[src/rtl/uart_pkg.sv]
// Shared definitions for the Uart8 transmit queue: FSM encoding and default sizing.
package uart_pkg;

  localparam int DEFAULT_DEPTH = 16;

  typedef enum logic [1:0] {
    IDLE      = 2'd0,
    START     = 2'd1,
    WAIT_DONE = 2'd2,
    COMPLETE  = 2'd3
  } txState_t;

endpackage

[src/rtl/byte_fifo.sv]
// Synchronous byte FIFO with registered full/empty/count and a registered read on pop.
module byte_fifo
  import uart_pkg::*;
#(
  parameter int DEPTH  = DEFAULT_DEPTH,
  parameter int ADDR_W = $clog2(DEPTH)
) (
  input  logic              clk,
  input  logic              reset,
  input  logic              wrEn,
  input  logic [7:0]        wrData,
  input  logic              rdEn,
  output logic [7:0]        rdData,
  output logic              full,
  output logic              empty,
  output logic [ADDR_W:0]   count
);

  logic [7:0]        mem [DEPTH];
  logic [ADDR_W-1:0] wrPtr;
  logic [ADDR_W-1:0] rdPtr;
  logic              doWr;
  logic              doRd;
  logic [ADDR_W:0]   countNext;

  // full is the registered flag, so a write on a full cycle is rejected even if a pop happens too
  assign doWr = wrEn && !full;
  assign doRd = rdEn && !empty;

  always_comb begin
    countNext = count;
    if (doWr && !doRd) begin
      countNext = count + (ADDR_W+1)'(1);
    end else if (!doWr && doRd) begin
      countNext = count - (ADDR_W+1)'(1);
    end
  end

  always_ff @(posedge clk) begin
    if (doWr) begin
      mem[wrPtr] <= wrData;
    end
  end

  always_ff @(posedge clk) begin
    if (reset) begin
      wrPtr  <= '0;
      rdPtr  <= '0;
      count  <= '0;
      full   <= 1'b0;
      empty  <= 1'b1;
      rdData <= 8'h00;
    end else begin
      if (doWr) begin
        wrPtr <= wrPtr + ADDR_W'(1);
      end
      if (doRd) begin
        rdPtr  <= rdPtr + ADDR_W'(1);
        rdData <= mem[rdPtr];
      end
      count <= countNext;
      full  <= (countNext == (ADDR_W+1)'(DEPTH));
      empty <= (countNext == '0);
    end
  end

endmodule

[src/rtl/uart_tx_queue.sv]
// Byte queue in front of the Uart8 transmitter; sequences txStart/txIn one frame at a time.
module uart_tx_queue
  import uart_pkg::*;
#(
  parameter int DEPTH  = DEFAULT_DEPTH,
  parameter int ADDR_W = $clog2(DEPTH)
) (
  input  logic            clk,
  input  logic            reset,
  input  logic            enable,
  input  logic            wrEn,
  input  logic [7:0]      wrData,
  output logic            full,
  output logic            empty,
  output logic [ADDR_W:0] count,
  output logic            overflow,
  output logic            sent,
  output logic            txEn,
  output logic            txStart,
  output logic [7:0]      txIn,
  input  logic            txBusy,
  input  logic            txDone
);

  txState_t state;
  txState_t stateNext;
  logic     pop;

  // The FIFO read register is txIn itself, so it only changes on the IDLE->START pop
  byte_fifo #(
    .DEPTH  (DEPTH),
    .ADDR_W (ADDR_W)
  ) fifo (
    .clk    (clk),
    .reset  (reset),
    .wrEn   (wrEn),
    .wrData (wrData),
    .rdEn   (pop),
    .rdData (txIn),
    .full   (full),
    .empty  (empty),
    .count  (count)
  );

  always_comb begin
    stateNext = state;
    pop       = 1'b0;
    case (state)
      IDLE: begin
        // !txBusy also holds off a new start while Uart8 finishes a frame cut short by reset
        if (enable && !empty && !txBusy) begin
          stateNext = START;
          pop       = 1'b1;
        end
      end
      START: begin
        if (txBusy) begin
          stateNext = WAIT_DONE;
        end
      end
      WAIT_DONE: begin
        if (txDone || !txBusy) begin
          stateNext = COMPLETE;
        end
      end
      COMPLETE: begin
        stateNext = IDLE;
      end
      default: begin
        stateNext = IDLE;
      end
    endcase
  end

  always_ff @(posedge clk) begin
    if (reset) begin
      state    <= IDLE;
      txEn     <= 1'b0;
      overflow <= 1'b0;
    end else begin
      state    <= stateNext;
      txEn     <= enable;
      overflow <= wrEn && full;
    end
  end

  assign txStart = (state == START);
  assign sent    = (state == COMPLETE);

endmodule

[config.mk]
export PLATFORM = ihp-sg13g2
export DESIGN_NAME = uart_tx_queue
export DESIGN_NICKNAME = d
export VERILOG_FILES = /design/src/rtl/uart_pkg.sv /design/src/rtl/byte_fifo.sv /design/src/rtl/uart_tx_queue.sv
export SDC_FILE = /design/constraint.sdc
export NUM_CORES = 1
export LEC_CHECK = 0
export ABC_AREA = 0
export CAP_MARGIN = 20
export CORE_ASPECT_RATIO = 1.25
export CORE_MARGIN = 20
export CORE_UTILIZATION = 61
export CTS_CLUSTER_DIAMETER = 40
export DETAILED_ROUTE_END_ITERATION = 10
export DONT_BUFFER_PORTS = 1
export MAX_ROUTING_LAYER = Metal4
export PLACE_DENSITY = 0.81
export SLEW_MARGIN = 15
export SYNTH_ARGS = -nofsm -noshare
export SYNTH_HDL_FRONTEND = slang
export SYNTH_HIERARCHICAL = 1
export SYNTH_SLANG_ARGS = --single-unit
export TNS_END_PERCENT = 10
[constraint.sdc]
create_clock -name clk -period 2.2 [get_ports clk]
set_input_delay 0.33 -clock clk [delete_from_list [all_inputs] [get_ports clk]]
set_output_delay 0.33 -clock clk [all_outputs]
set_load 0.005 [all_outputs]
==> metrics.cfg, run 1 <==
[pwr]
p_clk_share_pct = 41.1
p_seq_share_pct = 54.8
power.internal_mw = 6.44
power_density_mw_per_mm2 = 489
ir_worst_vdd_mv = 5.78
p_sw_share_pct = 15.2
power_frac_comb_pct = 4.1
p_switching_mw = 1.15
power_leakage_nw = 451

[critical_path]
crit-reg2reg-capture = fifo/mem[7][5]
cpMaxStageDelayCell = nor2_1
crit_path_end = fifo/mem[7][5]
path_max_fanout = 8
cpPeakStageDelay_ns = 0.48
cp-startpoint = fifo/full
cp.arrival_ns = 1.82
path_cells = nor2b_2, nand3_1, nor2_1, mux2_1
worstSetupEndpointType = flop
crit_buf_inv = 0
r2r-start = fifo/full
cp.required_ns = 2.44
start_kind = flop
crit_family = simple AND/OR/NAND/NOR gates
path_depth = 4
rr_worst_depth = 4
crit_type = flop to flop
r2r_slack_ns = 0.62

[layout]
seqCellArea_mm2 = 0.00759
fill_cells = 799
multiInputGateArea_mm2 = 0.00500
layout-drive-gt1-share_pct = 9.12
diodes = 0
syn_to_final_growth_pct = 17.1
final_nets = 713

[grt]
grt_pass1_vias = 4620
grt_usage_pct = 11.5
grt_pass1_wl_um = 32800
antenna_found_initial = 0
grt_overflow = 0
grt_max_degree = 23

[detailed_routing]
ant_nets = 0
viasPerCell = 6.16
drt_wl_total_um = 21200
vias = 4327
routedWlPerCell_um = 30.2
drc = 0
drtIter0Drc = 187
drtPass1Iterations = 4

[run_status]
violations = fanout limit
status = finished, violations left

[floorplan]
num_tap_cells = 0
rows = 42
die_height_um = 205
dieWidth_um = 172
die_area_mm2 = 0.0352
start_util_pct = 63.4
io_pins = 33
core_area_mm2 = 0.0209

[timing]
fin_setup_tns_ns = 0
drv_fanout = 1
timing_hold_violations_final = 0
fin_skew_ns = 0.00620
setup_ws_ns = 0.624
relSlewSlack_pct = 77.5
rsz0062_at_grt = no
max_freq_mhz = 635
period_share_pct = 71.6
period_minus_slack_ns = 1.58
drv_slew = 0
setup_violations = 0
worst_pin_slew_ns = 0.565

[clocking]
clk_latency_ns = 0.37
cts_sinks = 155
cts_setup_buffers = 0
tritoncts = built
clk_pin_slew_worst_paths_ns = 0.02
htreeDepth = 5
cts_buffer_depth = 3
clockRootBuffer = buf_8
cts_buffers = 49

[synth]
ys_ff_latch = 155
yosysMostFrequentCell = dfrbpq_1
syn_area_mm2 = 0.0132
synth_top_area_share_pct = 57.3
yosysSeqAreaShare_pct = 57.3
synth-main-ff-cell = dfrbpq_1
synth_top_area_cell = dfrbpq_1
synth_area_per_cell_um2 = 25.4
synth_common_cells = dfrbpq_1 (155), mux2_1 (136), mux4_1 (32)
synth_cell_types = 34
synthCells = 521
synth_area_leaders = dfrbpq_1 (57%), mux2_1 (19%), mux4_1 (9.2%)
synth_warnings = 4

[flow_run]
cap_violations = 0

[place]
io_buffer_count = 0
place.gp.congestion = 0.565
place_ws_ns = 0.500
dpl.hpwl_um = 14900

[hold_path]
min_path_type = primary input to flop

==> layout by cell type, fill, tap and decap left out, types with 10 or more instances in the layout <==
| master | Yosys | layout |
|---|---|---|
| tiehi | 2 | 155 |
| buf_8 | 4 | 33 |
| a21oi_1 | 10 | 10 |
| buf_16 | 0 | 16 |
| o21ai_1 | 18 | 18 |
| dfrbpq_1 | 155 | 155 |
| mux2_1 | 136 | 136 |
| buf_1 | 19 | 19 |
| inv_1 | 11 | 16 |
| nor2_1 | 29 | 29 |
| mux4_1 | 32 | 32 |
==> what timing repair did <==
action | in CTS | in global routing
hold buffers | 0 | 1
hold endpoints to repair | 0 | 2
gates resized for setup | 0 | 0
==> per-layer routing <==
layer   part of all wire (%)  global-route usage [%]  wire (µm)  vias to the layer above
Metal4                   1.7                       0        353                        0
Metal2                    58                    22.4      12300                     2030
Metal1                     -                       -          -                     2237
Metal5                     0                       -          0                        -
Metal3                    40                    12.0       8530                       60
==> layout make-up <==
| type | count | share of cell area [%] |
|---|---|---|
| multi-input cells | 302 | 32.2 |
| inverters | 11 | 0.386 |
| flip-flops and latches | 155 | 49.0 |
| clock buffers | 49 | 9.70 |
| repair buffers | 25 | 1.29 |
| clock inverters | 5 | 0.176 |
| tie cells | 155 | 7.25 |
==> worst min path at each step <==
stage / start / endpoint / slack (ns) / cells after the start
2_1_floorplan: fifo/full / overflow / 0.29 / 2
3_3_place_gp: fifo/mem[12][1] / fifo/mem[12][1] / 0.31 / 1
3_5_place_dp: fifo/mem[1][1] / fifo/mem[1][1] / 0.31 / 1
4_1_cts: reset / txEn / 0.002 / 1
5_1_grt: reset / txEn / 0.0005 / 1
6_report: reset / txEn / 0.02 / 1
==> power groups by stage <==
stage	clock, mW	combinational (mW)	sequential (mW)
finish	3.12	0.311	4.16
global route	3.26	0.338	4.18
CTS	3.13	0.304	4.16
detailed placement	0	0.300	4.20
global placement	0	0.292	4.19
floorplan	0	0.294	4.16
==> cell families after synthesis <==
group                  Yosys count  synth area share, %
AND/OR/NAND/NOR                 87                 6.15
multiplexers                   168                 27.8
AO/OA/AOI/OAI                   40                 2.97
XOR/XNOR                         7                0.767
other                            2                0.110
flip-flops                     155                 57.3
buffers and inverters           62                 4.82
==> state kept, by name, indices dropped and copies added, names as in the netlist, 2 cells and up <==
name / flops
fifo/mem: 128
fifo/rdData: 8
fifo/rdPtr: 4
fifo/count: 5
state: 2
fifo/wrPtr: 4
==> stage by stage <==
step | instances | util (%) | power (mW) | hold slack (ns) | cell area, µm²
final | 702 | 74.3 | 7.59 | 0.0167 | 15500
after global routing | 702 | 74.3 | 7.78 | 0.000515 | 15500
after CTS | 701 | 74.2 | 7.60 | 0.00157 | 15500
after detailed placement | 647 | 66.8 | 4.50 | 0.311 | 14000
after global placement | 647 | 66.8 | 4.48 | 0.308 | 14000
after floorplan | 674 | - | 4.46 | 0.293 | 14400
Power figures use the tool's default switching activity.
==> inputs of run 2 (changes only) <==
ABC_AREA = 1   (was 0)
clock period = 1.54 ns   (was 2.2 ns; I/O delays follow)
==> metrics.cfg, run 2 <==
[floorplan]
start_util_pct = 62.6
die_area_mm2 = 0.0358
io_pins = 33
core_area_mm2 = 0.0216
rows = 43
die_height_um = 207
dieWidth_um = 173
num_tap_cells = 0

[detailed_routing]
routedWlPerCell_um = 24.2
drtIter0Drc = 403
drt_wl_total_um = 26600
wl_metal4_um = 1720
ant_nets = 0
highest_layer = Metal4
drc = 0
vias = 6492
wl_metal3_um = 11100
routedLengthmetal2_um = 13800
viasPerCell = 5.91
drtPass1Iterations = 5

[timing]
drv_fanout = 1
fin_skew_ns = 0.00758
period_minus_slack_ns = 1.42
fin_setup_tns_ns = 0
setup_violations = 0
worst_pin_slew_ns = 0.360
rsz0062_at_grt = no
period_share_pct = 92.2
drv_slew = 0
timing_hold_violations_final = 0
relSlewSlack_pct = 85.7
max_freq_mhz = 704

[clocking]
cts_buffers = 49
clk_pin_slew_worst_paths_ns = 0.02
cts_sinks = 155
htreeDepth = 5
cts_buffer_depth = 3
clk_latency_ns = 0.37
tritoncts = built
clockRootBuffer = buf_8

[layout]
layout_commonest_cell = nand2_1
stdcell_count = 1099
final_nets = 1110
final_cell_mix = nand2_1 (191), dfrbpq_1 (155), tiehi (155), o21ai_1 (132), nand3_1 (87)
reg_top3 = fifo/mem: 128 flops, fifo/rdData: 8 flops, fifo/count: 5 flops
diodes = 0
layout-drive-gt1-share_pct = 7.73
fill_cells = 914
largest_register_ffs = 128
syn_to_final_growth_pct = 20.8
regMostFlops = fifo/mem

[synth]
synth_common_cells = nand2_1 (193), dfrbpq_1 (155), o21ai_1 (132)
syn_area_mm2 = 0.0135
synth_top_area_share_pct = 56.1
synthCells = 859
synth_area_leaders = dfrbpq_1 (56%), nand2_1 (10%), o21ai_1 (8.8%)
yosysSeqAreaShare_pct = 56.1
synth_warnings = 4
synth-main-ff-cell = dfrbpq_1
synth_area_per_cell_um2 = 15.8
yosysMostFrequentCell = nand2_1
synth_cell_types = 25
ys_ff_latch = 155
synth_top_area_cell = dfrbpq_1

[grt]
grt_pass1_wl_um = 41300
grt_usage_pct = 14.1
grt_pass1_vias = 6233
antenna_found_initial = 0
grt_max_degree = 17
grt_overflow = 0

[flow_run]
cap_violations = 0

[critical_path]
cp.required_ns = 1.78
crit-reg2reg-capture = fifo/full
r2r_slack_ns = 0.13
r2r-start = fifo/empty
cp-startpoint = enable
crit_type = primary input to flop
path_max_fanout = 5
cpPeakStageDelay_ns = 0.35
worstSetupEndpointType = flop
path_cells = dlygate4sd3_1, inv_2, nor2_2, nand3_1, inv_1, nand2_1, nand2_2, nor2_1, nor2_1, nand2_1, nor2_1, nand2_1, nor2_1, nor2b_1
start_kind = primary input
cpMaxStageDelayCell = dlygate4sd3_1
crit_path_end = fifo/full
cp.arrival_ns = 1.66
cp_common_cell = nor2_1
rr_worst_depth = 12

[place]
io_buffer_count = 0
place.gp.congestion = 0.627
place_inst = 1037
dpl.hpwl_um = 19300

[run_status]
status = finished, violations left
violations = fanout limit

[pwr]
power_leakage_nw = 436
ir_worst_vdd_mv = 7.32
power_density_mw_per_mm2 = 664

[hold_path]
min_path_type = primary input to flop
hp-start = txBusy

-- run 2: area by class of cell --
type                       count  area, µm²  area share (%)
clock buffer                  49       1500            9.20
clock inverter                 5       27.2           0.166
inverter                      39        220            1.34
multi-input combinational    603       5130            31.4
sequential                   155       7590            46.4
tie                          155       1120            6.88
timing repair buffer          93        753            4.60
-- run 2: metrics by stage --
step | util, % | hold WS, ns | power [mW] | setup WS, ns | area (µm²)
after floorplan | - | 0.265 | 6.29 | 0.370 | 14600
after global placement | 68.1 | 0.275 | 6.40 | 0.164 | 14700
after detailed placement | 68.1 | 0.279 | 6.43 | 0.0961 | 14700
after CTS | 75.5 | 0.0359 | 10.8 | 0.0559 | 16300
after global routing | 75.7 | 0.0276 | 11.1 | 0.0193 | 16400
final | 75.7 | 0.0515 | 10.9 | 0.120 | 16400
-- run 2: report_power, final --
group | internal [mW] | total, mW | switching [mW]
Combinational | 0.179 | 0.495 | 0.316
Sequential | 5.82 | 5.93 | 0.105
Clock | 3.08 | 4.43 | 1.34
Total | 9.09 | 10.9 | 1.77
-- run 2: cell families (layout without fill, tap and decap cells) --
group / count (synthesis) / in the layout / synth area share [%]
AO/OA/AOI/OAI: 188 / 188 / 12.7
XOR/XNOR: 6 / 6 / 0.643
buffers and inverters: 99 / 186 / 5.95
flip-flops: 155 / 155 / 56.1
other: 2 / 155 / 0.107
AND/OR/NAND/NOR: 409 / 409 / 24.5
-- run 2: worst min-delay path by stage --
stage                endpoint  cells past startpoint
2_1_floorplan  fifo/mem[4][5]                      2
3_3_place_gp   fifo/mem[8][3]                      2
3_5_place_dp   fifo/mem[9][6]                      2
4_1_cts              state[1]                      3
5_1_grt              state[0]                      3
6_report             state[0]                      3
-- run 2: timing repair --
action / in CTS / in global routing
hold endpoints to repair: 13 / 0
setup buffers: 0 / 3
endpoints found under the setup margin: 0 / 2
hold buffers: 3 / 0
gates resized for setup: 0 / 2
-- run 2: metal layers --
layer / vias to the layer above / GRT usage [%]
Metal2: 2962 / 27.1
Metal3: 264 / 14.6
Metal4: 0 / 0.335
Metal1: 3266 / -
Metal5: - / -
-- run 2: critical path, delay by kind of cell --
kind	cells	cell delay (ns)
and+or+nand+nor	11	0.98
buffers and inverters	3	0.46
